--- src/rtl/gcd_pkg.sv ---
//------------------------------------------------------------------------------
// Module  : gcd_pkg
// Brief   : Shared state encoding, branch-select encoding and default widths
//           for the iterative GCD engine.
// Rev     : 1.0  initial release
//------------------------------------------------------------------------------
`default_nettype none

package gcd_pkg;

    localparam int c_w_default  = 16;
    localparam int c_cw_default = 17;

    typedef enum logic [1:0] {
        IDLE = 2'd0,
        CALC = 2'd1,
        DONE = 2'd2
    } state_t;

    typedef enum logic [1:0] {
        SEL_LOAD = 2'd0,
        SEL_SWAP = 2'd1,
        SEL_SUB  = 2'd2,
        SEL_HOLD = 2'd3
    } sel_t;

endpackage : gcd_pkg

`default_nettype wire

--- src/rtl/gcd_unit_iter_datapath.sv ---
//------------------------------------------------------------------------------
// Module  : gcd_unit_iter_datapath
// Brief   : A/B operand registers, swap/subtract muxing, result register and
//           status flags. Optional saturating step counter (GCD_ITER_COUNT_EN).
// Rev     : 1.0  initial release
//------------------------------------------------------------------------------
`default_nettype none

module gcd_unit_iter_datapath
    import gcd_pkg::*;
#(
    parameter int W  = c_w_default
`ifdef GCD_ITER_COUNT_EN
   ,parameter int CW = c_cw_default
`endif
) (
    input  logic          clk,
    input  logic          rst,
    input  sel_t          i_sel,
    input  logic          i_latch_result,
    input  logic [W-1:0]  i_a,
    input  logic [W-1:0]  i_b,
    output logic          o_a_lt_b,
    output logic          o_b_zero,
    output logic [W-1:0]  o_result
`ifdef GCD_ITER_COUNT_EN
   ,output logic [CW-1:0] o_iter
`endif
);

    logic [W-1:0] r_a;
    logic [W-1:0] r_b;
    logic [W-1:0] r_result;

    assign o_a_lt_b = (r_a < r_b);
    assign o_b_zero = (r_b == '0);
    assign o_result = r_result;

    // Operand inputs reach the registers only through SEL_LOAD.
    always_ff @(posedge clk) begin
        if (rst) begin
            r_a <= '0;
            r_b <= '0;
        end else begin
            case (i_sel)
                SEL_LOAD: begin
                    r_a <= i_a;
                    r_b <= i_b;
                end
                SEL_SWAP: begin
                    r_a <= r_b;
                    r_b <= r_a;
                end
                SEL_SUB:  r_a <= r_a - r_b;
                default:  ;
            endcase
        end
    end

    always_ff @(posedge clk) begin
        if (rst) begin
            r_result <= '0;
        end else if (i_latch_result) begin
            r_result <= r_a;
        end
    end

`ifdef GCD_ITER_COUNT_EN
    logic [CW-1:0] r_iter;
    logic [CW-1:0] r_iter_out;

    always_ff @(posedge clk) begin
        if (rst) begin
            r_iter <= '0;
        end else if (i_sel == SEL_LOAD) begin
            r_iter <= '0;
        end else if ((i_sel == SEL_SWAP || i_sel == SEL_SUB) && (r_iter != '1)) begin
            r_iter <= r_iter + CW'(1);
        end
    end

    always_ff @(posedge clk) begin
        if (rst) begin
            r_iter_out <= '0;
        end else if (i_latch_result) begin
            r_iter_out <= r_iter;
        end
    end

    assign o_iter = r_iter_out;
`endif

endmodule : gcd_unit_iter_datapath

`default_nettype wire

--- src/rtl/gcd_unit_iter.sv ---
//------------------------------------------------------------------------------
// Module  : gcd_unit_iter
// Brief   : Multi-cycle subtractive-Euclid GCD with valid/ready handshakes.
//           Optional step-count output enabled by macro GCD_ITER_COUNT_EN.
// Rev     : 1.0  initial release
//------------------------------------------------------------------------------
`default_nettype none

module gcd_unit_iter
    import gcd_pkg::*;
#(
    parameter int W  = c_w_default,
    parameter int CW = c_cw_default
) (
    input  logic          clk,
    input  logic          reset,
    input  logic [W-1:0]  operands_bits_A,
    input  logic [W-1:0]  operands_bits_B,
    input  logic          operands_val,
    output logic          operands_rdy,
    output logic [W-1:0]  result_bits_data,
    output logic          result_val,
    input  logic          result_rdy
`ifdef GCD_ITER_COUNT_EN
   ,output logic [CW-1:0] result_bits_iter
`endif
);

    if (W < 2 || CW < 1) begin : g_param_check
        $error("gcd_unit_iter: W must be >= 2 and CW >= 1");
    end

    state_t r_state;
    state_t w_state_nxt;
    sel_t   w_sel;
    logic   w_latch_result;
    logic   w_a_lt_b;
    logic   w_b_zero;

    always_ff @(posedge clk) begin
        if (reset) begin
            r_state <= IDLE;
        end else begin
            r_state <= w_state_nxt;
        end
    end

    always_comb begin
        w_state_nxt    = r_state;
        w_sel          = SEL_HOLD;
        w_latch_result = 1'b0;
        case (r_state)
            IDLE: begin
                if (operands_val) begin
                    w_sel       = SEL_LOAD;
                    w_state_nxt = CALC;
                end
            end
            CALC: begin
                if (w_a_lt_b) begin
                    w_sel = SEL_SWAP;
                end else if (!w_b_zero) begin
                    w_sel = SEL_SUB;
                end else begin
                    w_latch_result = 1'b1;
                    w_state_nxt    = DONE;
                end
            end
            DONE: begin
                if (result_rdy) begin
                    w_state_nxt = IDLE;
                end
            end
            default: w_state_nxt = IDLE;
        endcase
    end

    // Handshake outputs decode registered state only.
    assign operands_rdy = (r_state == IDLE);
    assign result_val   = (r_state == DONE);

    gcd_unit_iter_datapath #(
        .W  (W)
`ifdef GCD_ITER_COUNT_EN
       ,.CW (CW)
`endif
    ) u_datapath (
        .clk            (clk),
        .rst            (reset),
        .i_sel          (w_sel),
        .i_latch_result (w_latch_result),
        .i_a            (operands_bits_A),
        .i_b            (operands_bits_B),
        .o_a_lt_b       (w_a_lt_b),
        .o_b_zero       (w_b_zero),
        .o_result       (result_bits_data)
`ifdef GCD_ITER_COUNT_EN
       ,.o_iter         (result_bits_iter)
`endif
    );

endmodule : gcd_unit_iter

`default_nettype wire

--- config.mk ---
export PLATFORM = asap7
export DESIGN_NAME = gcd_unit_iter
export DESIGN_NICKNAME = d
export VERILOG_FILES = /design/src/rtl/gcd_pkg.sv /design/src/rtl/gcd_unit_iter_datapath.sv /design/src/rtl/gcd_unit_iter.sv
export SDC_FILE = /design/constraint.sdc
export NUM_CORES = 1
export LEC_CHECK = 0
export ABC_AREA = 0
export BUFFER_PORTS_ARGS = -buffer_cell BUFx2_ASAP7_75t_R
export CORE_UTILIZATION = 39
export CORNER = WC
export CTS_BUF_LIST = BUFx4_ASAP7_75t_R
export DETAILED_ROUTE_END_ITERATION = 10
export GPL_TIMING_DRIVEN = 0
export PLACE_DENSITY = 0.56
export SKIP_CTS_REPAIR_TIMING = 1
export SYNTH_ARGS = -nofsm -noshare
export SYNTH_HDL_FRONTEND = slang
export SYNTH_HIERARCHICAL = 1
export SYNTH_MINIMUM_KEEP_SIZE = 0
export SYNTH_SLANG_ARGS = --single-unit
--- constraint.sdc ---
# times in ps, capacitances in fF
create_clock -name clk -period 1840 [get_ports clk]
set_input_delay 276 -clock clk [delete_from_list [all_inputs] [get_ports clk]]
set_output_delay 276 -clock clk [all_outputs]
set_load 3 [all_outputs]
### Word level (Yosys, flattened, before mapping)

Index checks and enable logic that the tools add are counted.

| cells by class | value |
|---|---|
| multiplexer cells | 14 |
| $lt $le $gt $ge | 1 |
| equal/unequal tests | 8 |
| add/sub/neg operators | 1 |
| reduce and logical (&&, ||, !) cells | 6 |

Operators by type and width:

| kind | number |
|---|---|
| $pmux 16 s3 | 1 |
| $pmux 16 s2 | 1 |
| $logic_not 16->1 | 1 |
| $lt 16x16->1 | 1 |
| $sub 16x16->16 | 1 |
| $mux 2 | 6 |
| $ne 2x2->1 const B | 3 |
| $pmux 2 s3 | 1 |
| $eq 2x1->1 const B | 2 |
| $eq 2x2->1 const B | 2 |
| $logic_not 2->1 | 2 |
| $mux 1 | 4 |
| $pmux 2 s2 | 1 |
| $reduce_and 4->1 | 1 |
| $reduce_bool 3->1 | 1 |
| $ne 2x1->1 const B | 1 |
| $reduce_bool 2->1 | 1 |

| storage, ports and cells | value |
|---|---|
| output and inout port bits | 18 |
| word-level logic and storage cells | 34 |
| input bits | 36 |
| bits in registers | 50 |

### Depth between registers and ports, before layout

Gate-level depths: netlist (run 1).

| depth | value |
|---|---|
| word-level depth | 6 |
| depth in mapped cells | 18 |
| depth with buffers taken out | 18 |

### By module

Netlist (run 1), hierarchy kept.

Modules (own cells, without submodules):

| module | cells an instance | instances | area each (µm²) | sequential area each (µm²) |
|---|---|---|---|---|
| gcd_unit_iter_datapath | 424 | 1 | 51.540 | 13.997 |
| gcd_unit_iter | 21 | 1 | 2.129 | 0.583 |

### Least setup slack after synthesis (run 1)

OpenSTA, ideal clock, no wires.

| timing path | value |
|---|---|
| path type | flip-flop to flip-flop |
| start | reg u_datapath.r_b[0] |
| end | reg u_datapath.r_a[9] |
| slack | 1050.9 ps |
| clock period less this slack | 789.1 ps |
| library setup time | 30.0 ps |
| cell stages (with the launch flop) | 19 |
| required time | 1810.0 ps |
| buffers on the path | 2 |
| arrival time | 759.1 ps |
| cells stage by stage | DFFHQNx1 > INVx1 > AND2x2 > FAx1 > MAJx2 > MAJx2 > AO21x1 > AO221x1 > AO21x1 > NAND2x1 > AO21x1 > NAND2x1 > BUFx6f > INVx1 > AND2x2 > BUFx2 > AO21x1 > AO221x1 > AOI21x1 |

| on the way | value |
|---|---|
| elaborated cells on any way between the ends | 11 |
| those cells by class | add/sub: 1; order compare: 1; eq/ne: 2; mux: 4; reduce/logical: 3 |

RTL lines:

| item | RTL line | text |
|---|---|---|
| start, declared | gcd_unit_iter_datapath.sv:32 | `logic [W-1:0] r_b;` |
| start signal, assigned | gcd_unit_iter_datapath.sv:48 | `r_b <= i_b;` |
| start signal, assigned | gcd_unit_iter_datapath.sv:52 | `r_b <= r_a;` |
| $lt 16x16->1 (*) | gcd_unit_iter_datapath.sv:35 | `assign o_a_lt_b = (r_a < r_b);` |
| net w_a_lt_b | gcd_unit_iter.sv:37 | `logic w_a_lt_b;` |
| $mux 2 (*) | gcd_unit_iter.sv:60 | `if (w_a_lt_b) begin` |
| $pmux 2 s2 (*) | gcd_unit_iter.sv:52 | `case (r_state)` |
| net w_sel[1] | gcd_unit_iter.sv:35 | `sel_t w_sel;` |
| $eq 2x2->1 (tied with other cells) | gcd_unit_iter_datapath.sv:45 | `case (i_sel)` |
| $pmux 16 s3 / $reduce_bool 3->1 (equally long branches) | n/a |  |
| end signal, assigned | gcd_unit_iter_datapath.sv:47 | `r_a <= i_a;` |
| end signal, assigned | gcd_unit_iter_datapath.sv:51 | `r_a <= r_b;` |
| end signal, assigned | gcd_unit_iter_datapath.sv:54 | `SEL_SUB: r_a <= r_a - r_b;` |
| end, declared | gcd_unit_iter_datapath.sv:31 | `logic [W-1:0] r_a;` |

The timed path passes the listed nets; every way through them passes the cells marked *.
A chain may end at the register's enable or synchronous reset.

### Worst setup path in the final report (run 1)

Same ends and word-level chain as after synthesis.

==> out/metrics.cfg, run 1 <==
[final_layout]
antenna_cells = 0
final_standard_cell_count_with_taps_included_and_fillers_excluded = 592
drive_gt1_frac = 0.462
final_util = 0.449
syn2layout_area_growth_pct = 13.3
finish.net_count = 542
design_area_sq_um = 60.8

[clock_tree]
cts_buffers = 5
htree_levels = 2
cts.clk_slew.worst_paths_ps = 42
cts_tree = built
clock_tree.buffer_depth = 2
cts.root.buffer_cell = BUFx4_ASAP7_75t_R
cts.sinks = 50
clk_latency_ps = 88

[routing]
post-route-drc-count = 0
wirelength_m2_microns = 570
dr.first_iter.drc_count = 37
routed_wirelength_microns = 1310
drt-pass1-iter-count = 4
wl_per_cell_microns = 2.21
num_vias = 4209
wl_m4_microns = 79
ant_nets = 0
via_density_per_instance = 7.11
m3_wire_length_microns = 626

[run]
drv_cap = 0

[power]
share_clk_of_total_power = 0.081
lkg_pwr_nw = 707
p_total_mw = 0.171
power_density_mw_per_mm2 = 2810
cellInternalPower_mw = 0.101
pwr-share-seq = 0.271
share_comb_of_total_power = 0.648
vdd.ir_drop.worst_mv = 0.619
power.net_switching_mw = 0.0696
sw_frac_of_total = 0.407

[placed_design]
detailedPlacementHpwl_microns = 990
post-place-ws_ps = 949
final_weighted_congestion_in_routability_driven_placement = 0.528
post_dp_cell_area_sq_um = 60.0
post-place-cells = 584
placement.io_buffers = 53

[sta]
worstMarginPinSlew_ps = 119
setup_ws_ps = 948
final_hold_fails = 0
report.final.setup_viol = 0
fin_crit_sh = 0.485
post-route-min-period_ps = 892
rsz_0062_raised_after_global_routing = false
final_max_slew_viols = 0
worst_clk_skew_ps = 7.15
holdWs_ps = 108
max_freq_mhz = 1120
tns_ps = 0
slew-limit-headroom = 0.629

[worst_setup_path]
crit_start_category = flip-flop
timing.critical_path.arrival_ps = 961
critical_path.endpoint_type = flip-flop
worstPathMaxFanout = 10
criticalPathCategory = reg -> reg
required_ps = 1909

[die]
initial_core_util = 0.396
row_count = 43
pin_count = 54
die_area_sq_um = 189
die_width_microns = 13.7
core_sq_um = 135
die_h_microns = 13.7

[synth]
synth_warnings = 33
ys_seq_area_frac = 0.272
synth.avg_cell_area_sq_um = 0.121
syn-instance-count = 445
synth_largest_area_cell = DFFHQNx1_ASAP7_75t_R
postSynthRegisterBits = 50
netlist_area_sq_um = 53.7
ys_top_cells_by_area = DFFHQNx1_ASAP7_75t_R 27%, OA211x2_ASAP7_75t_R 9.8%, NAND2x1_ASAP7_75t_R 7.0%
yosysUniqueCellTypes = 40
synth_top_cell_area_share = 0.272
mappedNetlistNets = 482
postSynth.topFlopCell = DFFHQNx1_ASAP7_75t_R
post_synth_arst_share = 0

[global_routing]
largest_net_degree_at_the_start_of_global_routing = 16
grt_overflow = 0
first_global_vias = 3913
overall_track_demand_over_capacity_in_global_routing = 0.0846
global_route_wire_length_before_repair_microns = 2020

[run_status]
result_of_the_run = finished, final reports clean

[worst_hold_path]
worst_hold_path_type = reg -> reg

## critical path: stages (launching register included)
cell and delay [ps]:
DFFHQNx1_ASAP7_75t_R 107, INVx1_ASAP7_75t_R 32, AND2x2_ASAP7_75t_R 39, FAx1_ASAP7_75t_R 53, MAJx2_ASAP7_75t_R 53, MAJx2_ASAP7_75t_R 40, AO21x1_ASAP7_75t_R 42, AO221x1_ASAP7_75t_R 61
AO21x1_ASAP7_75t_R 39, NAND2x1_ASAP7_75t_R 24, AO21x1_ASAP7_75t_R 39, NAND2x1_ASAP7_75t_R 20, BUFx6f_ASAP7_75t_R 38, INVx1_ASAP7_75t_R 49, AND2x2_ASAP7_75t_R 52, BUFx2_ASAP7_75t_R 59
AO21x1_ASAP7_75t_R 51, AO221x1_ASAP7_75t_R 50, AOI21x1_ASAP7_75t_R 20
## kinds of logic after synthesis
family / after synthesis / synth area share
and+or+nand+nor: 132 / 0.222
adders and majority gates: 5 / 0.0136
buffers and inverters: 104 / 0.123
xor gates and xnor gates: 24 / 0.0728
DFF: 50 / 0.272
AOI/OAI and AO/OA: 130 / 0.297
## sequential cells by signal, summed over array words and instances, names as in the netlist
signal	count
r_state	2
u_datapath/o_result	16
u_datapath/r_b	16
u_datapath/r_a	16
## Yosys cell counts (6+ instances only)
library cell / count
AND2x2_ASAP7_75t_R: 30
INVx1_ASAP7_75t_R: 48
NOR2x1_ASAP7_75t_R: 7
AO22x1_ASAP7_75t_R: 7
AOI21x1_ASAP7_75t_R: 10
AOI211x1_ASAP7_75t_R: 14
BUFx2_ASAP7_75t_R: 43
AO32x1_ASAP7_75t_R: 8
DFFHQNx1_ASAP7_75t_R: 50
XNOR2x2_ASAP7_75t_R: 12
NAND2x1_ASAP7_75t_R: 43
XOR2x2_ASAP7_75t_R: 8
OA211x2_ASAP7_75t_R: 45
AO21x1_ASAP7_75t_R: 24
AO221x1_ASAP7_75t_R: 6
OR3x1_ASAP7_75t_R: 15
AND3x1_ASAP7_75t_R: 19
## power groups by stage
stage / combinational, mW / sequential (mW) / clock, mW
after floorplan: 0.0976 / 0.0457 / 0
after global placement: 0.110 / 0.0476 / 0
after detailed placement: 0.110 / 0.0476 / 0
after CTS: 0.111 / 0.0465 / 0.0141
after global routing: 0.116 / 0.0471 / 0.0147
final: 0.111 / 0.0464 / 0.0138
## area by class of cell
cell class	count	area (sq um)
fillers	770	74.6
multi-input cells	291	32.5
flip-flops and latches	50	14.6
plain buffers	52	4.27
repair buffers	53	3.86
well taps	86	2.51
inverters	52	2.33
clock buffers	6	0.612
clock inverters	2	0.160
## metal layers
metal | vias to the layer above | global-route usage | share of wire
M1 | 1637 | - | -
M2 | 2321 | 0.204 | 0.44
M3 | 212 | 0.167 | 0.48
M4 | 39 | 0.0179 | 0.060
M5 | 0 | 0.0219 | 0.024
M6 | 0 | 0 | 0
M7 | - | 0 | 0
## layout by cell type, fill, tap and decap left out, types with 3 or more instances in the layout
cell type and instances:
BUFx2_ASAP7_75t_R 96, DFFHQNx1_ASAP7_75t_R 50, INVx1_ASAP7_75t_R 48, OA211x2_ASAP7_75t_R 45, NAND2x1_ASAP7_75t_R 43, AND2x2_ASAP7_75t_R 30
AO21x1_ASAP7_75t_R 24, AND3x1_ASAP7_75t_R 19, OR3x1_ASAP7_75t_R 15, AOI211x1_ASAP7_75t_R 14, XNOR2x2_ASAP7_75t_R 12, AOI21x1_ASAP7_75t_R 10
AO32x1_ASAP7_75t_R 8, XOR2x2_ASAP7_75t_R 8, AO22x1_ASAP7_75t_R 7, NOR2x1_ASAP7_75t_R 7, BUFx4_ASAP7_75t_R 6, AO221x1_ASAP7_75t_R 6
INVx2_ASAP7_75t_R 4, OAI21x1_ASAP7_75t_R 4, AND4x1_ASAP7_75t_R 4, MAJx2_ASAP7_75t_R 4, XNOR2x1_ASAP7_75t_R 4, OR2x2_ASAP7_75t_R 4
AOI22x1_ASAP7_75t_R 4, AND4x2_ASAP7_75t_R 3, OA21x2_ASAP7_75t_R 3, BUFx6f_ASAP7_75t_R 3
## final timing paths
kind / startpoint / end / slack [ps] / cells after the start
max: u_datapath/r_b[0] / u_datapath/r_a[9] / 948 / 18
min reg2reg: u_datapath/r_b[0] / u_datapath/r_b[0] / 108 / 1
min: u_datapath/r_b[0] / u_datapath/r_b[0] / 108 / 1
max reg2reg: u_datapath/r_b[0] / u_datapath/r_a[9] / 948 / 18
(Power assumes the default switching activity.)
==> run 2: changes to the inputs <==
- ABC_AREA: 0 -> 1
- clock period: 1840 -> 913 ps (I/O delays scaled with it)
==> out/metrics.cfg, run 2 <==
[synth]
yosysMostFrequentCell = INVx1_ASAP7_75t_R
synth.avg_cell_area_sq_um = 0.117
post_synth_arst_share = 0
ys_top_cells_by_area = DFFHQNx1_ASAP7_75t_R 26%, AOI21x1_ASAP7_75t_R 9.3%, NAND2x1_ASAP7_75t_R 7.6%
yosysUniqueCellTypes = 34
synth_top_cell_area_share = 0.258
synth_warnings = 33
synthTopCellsByCount = 72 x INVx1_ASAP7_75t_R, 50 x DFFHQNx1_ASAP7_75t_R, 49 x NAND2x1_ASAP7_75t_R
mappedNetlistNets = 522
synth_largest_area_cell = DFFHQNx1_ASAP7_75t_R
netlist_area_sq_um = 56.6
syn-instance-count = 485
ys_seq_area_frac = 0.258
postSynth.topFlopCell = DFFHQNx1_ASAP7_75t_R
postSynthRegisterBits = 50

[clock_tree]
clock_tree.buffer_depth = 2
cts.root.buffer_cell = BUFx4_ASAP7_75t_R
cts.clk_slew.worst_paths_ps = 45
htree_levels = 2
cts.sinks = 50
cts_tree = built
clk_latency_ps = 89
cts_buffers = 5

[run_status]
result_of_the_run = finished, final reports clean

[die]
die_area_sq_um = 197
pin_count = 54
core_sq_um = 142
initial_core_util = 0.397
die_h_microns = 14.0
row_count = 44
die_width_microns = 14.0

[routing]
drt-pass1-iter-count = 3
dr.first_iter.drc_count = 44
ant_nets = 0
wl_m4_microns = 70
via_density_per_instance = 6.56
wirelength_m2_microns = 551
m3_wire_length_microns = 592
routed_wirelength_microns = 1250
topRoutingLayerUsed = M5
post-route-drc-count = 0
wl_per_cell_microns = 1.98
num_vias = 4156

[final_layout]
drive_gt1_frac = 0.375
final_cell_mix = 90 x BUFx2_ASAP7_75t_R, 72 x INVx1_ASAP7_75t_R, 50 x DFFHQNx1_ASAP7_75t_R
finish.net_count = 582
most_frequent_standard_cell_in_the_layout_excluding_fill_and_tap_cells = BUFx2_ASAP7_75t_R
design_area_sq_um = 63.8
syn2layout_area_growth_pct = 12.7
antenna_cells = 0

[placed_design]
detailedPlacementHpwl_microns = 990
final_weighted_congestion_in_routability_driven_placement = 0.558
placement.io_buffers = 53
post_dp_cell_area_sq_um = 63.0

[sta]
rsz_0062_raised_after_global_routing = false
final_max_slew_viols = 0
max_freq_mhz = 1240
tns_ps = 0
final_hold_fails = 0
report.final.setup_viol = 0
worst_clk_skew_ps = 5.93
slew-limit-headroom = 0.611
post-route-min-period_ps = 805
worstMarginPinSlew_ps = 125
fin_crit_sh = 0.882

[worst_hold_path]
worst_hold_path_type = in -> reg
timing.hold.worst.start = reset

[global_routing]
first_global_vias = 3881
grt_overflow = 0
global_route_wire_length_before_repair_microns = 1970
largest_net_degree_at_the_start_of_global_routing = 17
overall_track_demand_over_capacity_in_global_routing = 0.0813

[run]
drv_cap = 0

[worst_setup_path]
r2r_start = u_datapath/r_a[0]
crit_start_category = flip-flop
criticalPathCategory = reg -> reg
worst_path_slowest_cell = DFFHQNx1_ASAP7_75t_R
critical-path-max-stage-delay_ps = 114
worstPathMaxFanout = 10
cp-startpoint = u_datapath/r_a[0]
worst_path_most_repeated_cell = AOI21x1_ASAP7_75t_R
critical_path.endpoint_type = flip-flop
crit_chain = INVx2, NOR2x2, FAx1, NAND2x1, AOI21x1, NAND2x2, AOI21x1, INVx2, OA211x2, BUFx6f, AOI21x1, BUFx3, INVx3, AND2x2, BUFx2, BUFx2, AO21x1, AND2x2
timing.critical_path.arrival_ps = 875
required_ps = 983

[power]
vdd.ir_drop.worst_mv = 1.46
lkg_pwr_nw = 749
power_density_mw_per_mm2 = 7220

==> run 2: logic make-up (layout without fill, tap and decap cells) <==
logic type               after synthesis  after routing  synth area share
AND/OR/NAND/NOR                      128            128             0.215
AO/OA/AOI/OAI                        159            159             0.332
XOR/XNOR                              21             21            0.0603
adder cells (fa/ha/maj)                2              2           0.00593
buffers and inverters                125            186             0.129
flip-flops                            50             50             0.258
==> run 2: routing by layer <==
metal,GRT usage,vias to the layer above
M7,0,-
M6,0,0
M5,0.0243,0
M4,0.0178,36
M3,0.161,168
M2,0.191,2264
M1,-,1688
==> run 2: final cells by class <==
class | count | area, sq um
buffer | 43 | 3.51
timing repair buffer | 53 | 3.86
multi-input combinational | 310 | 34.7
fill | 791 | 78.7
inverter | 82 | 3.78
clock inverter | 3 | 0.248
clock buffer | 5 | 0.510
tap | 88 | 2.57
sequential | 50 | 14.6
==> run 2: worst paths after layout <==
kind                            slack (ps)            endpoint  depth (start not counted)
worst max-delay path                   108  u_datapath/r_b[13]                         18
worst min-delay path                    62          r_state[1]                          2
worst max register to register         108  u_datapath/r_b[13]                         18
worst min register to register         117  u_datapath/r_a[13]                          2
==> run 2: through the flow <==
step | worst slack [ps] | utilization | std cells | hold WS [ps] | power [mW]
6_report | 108 | 0.448 | 634 | 61.8 | 0.460
5_1_grt | 74.7 | 0.448 | 634 | 56.8 | 0.483
4_1_cts | 107 | 0.448 | 634 | 59.8 | 0.463
3_5_place_dp | 115 | 0.442 | 626 | 117 | 0.436
3_3_place_gp | 122 | 0.442 | 626 | 117 | 0.435
2_1_floorplan | 206 | - | 485 | 111 | 0.393
==> run 2: power breakdown <==
part / switching, mW / total [mW] / leakage (nW) / internal, mW
registers: 0.0188 / 0.0998 / 133 / 0.0808
clock network: 0.0181 / 0.0272 / 12.1 / 0.00908
logic: 0.189 / 0.334 / 604 / 0.144
total: 0.226 / 0.460 / 749 / 0.234
==> run 2: critical path: cells and delay by family, from the launching register on <==
kind	cells	cell delay (ps)
buf+inv	7	277
simple gates	5	173
compound gates	5	164
flops	1	114
fa+ha+maj	1	52
==> run 3: changes to the inputs <==
- BUFFER_PORTS_ARGS: -buffer_cell BUFx2_ASAP7_75t_R -> default
- DONT_BUFFER_PORTS: default -> 1
- PLACE_DENSITY: 0.56 -> 0.53
==> out/metrics.cfg, run 3 (synthesized netlist as in run 2, its figures left out) <==
[run_status]
result_of_the_run = finished, final reports clean

[sta]
slew-limit-headroom = 0.617
fin_crit_sh = 0.873
post-route-min-period_ps = 798
final_hold_fails = 0
report.final.setup_viol = 0
final_max_slew_viols = 0
worst_clk_skew_ps = 7.77
rsz_0062_raised_after_global_routing = false
max_freq_mhz = 1250
worstMarginPinSlew_ps = 123
tns_ps = 0

[placed_design]
placement.io_buffers = 0
detailedPlacementHpwl_microns = 1000
final_weighted_congestion_in_routability_driven_placement = 0.560
post_dp_cell_area_sq_um = 59.1

[power]
sw_frac_of_total = 0.493
power_density_mw_per_mm2 = 7590
vdd.ir_drop.worst_mv = 1.57
share_comb_of_total_power = 0.719
pwr-share-seq = 0.220
cellInternalPower_mw = 0.230
lkg_pwr_nw = 679
power.net_switching_mw = 0.224
share_clk_of_total_power = 0.061

[die]
initial_core_util = 0.397
row_count = 44
core_sq_um = 142
die_width_microns = 14.0
die_h_microns = 14.0
die_area_sq_um = 197
pin_count = 54

[final_layout]
finish.net_count = 529
design_area_sq_um = 59.9
final_cell_mix = 72 x INVx1_ASAP7_75t_R, 50 x DFFHQNx1_ASAP7_75t_R, 49 x NAND2x1_ASAP7_75t_R
most_frequent_standard_cell_in_the_layout_excluding_fill_and_tap_cells = INVx1_ASAP7_75t_R
antenna_cells = 0
drive_gt1_frac = 0.308
syn2layout_area_growth_pct = 5.90

[routing]
dr.first_iter.drc_count = 38
via_density_per_instance = 6.65
wl_m4_microns = 91
wl_per_cell_microns = 2.18
ant_nets = 0
m3_wire_length_microns = 588
num_vias = 3866
drt-pass1-iter-count = 4
routed_wirelength_microns = 1260
topRoutingLayerUsed = M5
post-route-drc-count = 0
wirelength_m2_microns = 533

[worst_setup_path]
required_ps = 983
critical_path_depth = 18
r2r_start = u_datapath/r_a[0]
worstPathMaxFanout = 10
ff2ff_path_depth = 18
timing.critical_path.max_delay_family = buffers and inverters
worst_path_most_repeated_cell = AOI21x1_ASAP7_75t_R
crit_chain = INVx2, NOR2x2, FAx1, NAND2x1, AOI21x1, NAND2x2, AOI21x1, INVx2, OA211x2, BUFx6f, AOI21x1, BUFx3, INVx3, AND2x2, BUFx2, BUFx2, AO21x1, AND2x2
criticalPathCategory = reg -> reg
worstReg2RegEnd = u_datapath/r_b[13]
reg2reg_setup_slack_ps = 115
cp-startpoint = u_datapath/r_a[0]
critical-path-max-stage-delay_ps = 113
crit_path_end = u_datapath/r_b[13]
critical_path.endpoint_type = flip-flop
critPathBufInv = 7
crit_start_category = flip-flop
timing.critical_path.arrival_ps = 867
worst_path_slowest_cell = DFFHQNx1_ASAP7_75t_R

[run]
drv_cap = 0

[global_routing]
largest_net_degree_at_the_start_of_global_routing = 16
grt_overflow = 0
global_route_wire_length_before_repair_microns = 1910
first_global_vias = 3528
overall_track_demand_over_capacity_in_global_routing = 0.0797

[clock_tree]
cts.root.buffer_cell = BUFx4_ASAP7_75t_R
cts.sinks = 50
cts_buffers = 5
clk_latency_ps = 89
htree_levels = 2
clock_tree.buffer_depth = 2
cts_tree = built
cts.clk_slew.worst_paths_ps = 43

[worst_hold_path]
worst_hold_path_type = in -> reg

[run 3: changes by cell type in the layout (fill, tap and decap cells not counted), sizes merged]
cell and change:
INV -1, BUF -52
[run 3: routing by layer]
layer  global-route usage  up-vias
M5                 0.0239        0
M3                  0.155      150
M4                 0.0249       32
M7                      0        -
M2                  0.184     2102
M6                      0        0
M1                      -     1582
[run 3: how the worst min path moves through the flow]
stage / startpoint / endpoint / slack (ps) / cells past startpoint
2_1_floorplan: u_datapath/r_a[12] / u_datapath/r_a[12] / 111 / 2
3_3_place_gp: u_datapath/r_a[13] / u_datapath/r_a[13] / 118 / 2
3_5_place_dp: u_datapath/r_a[12] / u_datapath/r_a[12] / 119 / 2
4_1_cts: reset / r_state[0] / 26 / 1
5_1_grt: reset / r_state[0] / 21 / 1
6_report: reset / r_state[0] / 29 / 1
[run 3: final cells by class]
class / instances / area (sq um)
tap: 88 / 2.57
sequential: 50 / 14.6
fill: 723 / 82.5
clock buffer: 6 / 0.612
inverter: 82 / 3.78
multi-input combinational: 310 / 34.7
clock inverter: 2 / 0.160
buffer: 43 / 3.51
[run 3: per-stage QoR]
step,hold slack [ps],util,worst slack [ps],total power [mW],cells
after floorplan,111,-,206,0.393,485
after global placement,118,0.415,122,0.429,573
after detailed placement,119,0.415,119,0.431,573
after CTS,25.9,0.421,115,0.458,581
after global routing,21.0,0.421,84.2,0.477,581
final,29.3,0.421,115,0.454,581
[run 3: power groups by stage]
stage | registers (mW) | clock network, mW | logic [mW]
after global routing | 0.101 | 0.0302 | 0.345
after global placement | 0.102 | 0 | 0.326
final | 0.0998 | 0.0279 | 0.327
after CTS | 0.0998 | 0.0285 | 0.329
after detailed placement | 0.102 | 0 | 0.328
after floorplan | 0.0990 | 0 | 0.294
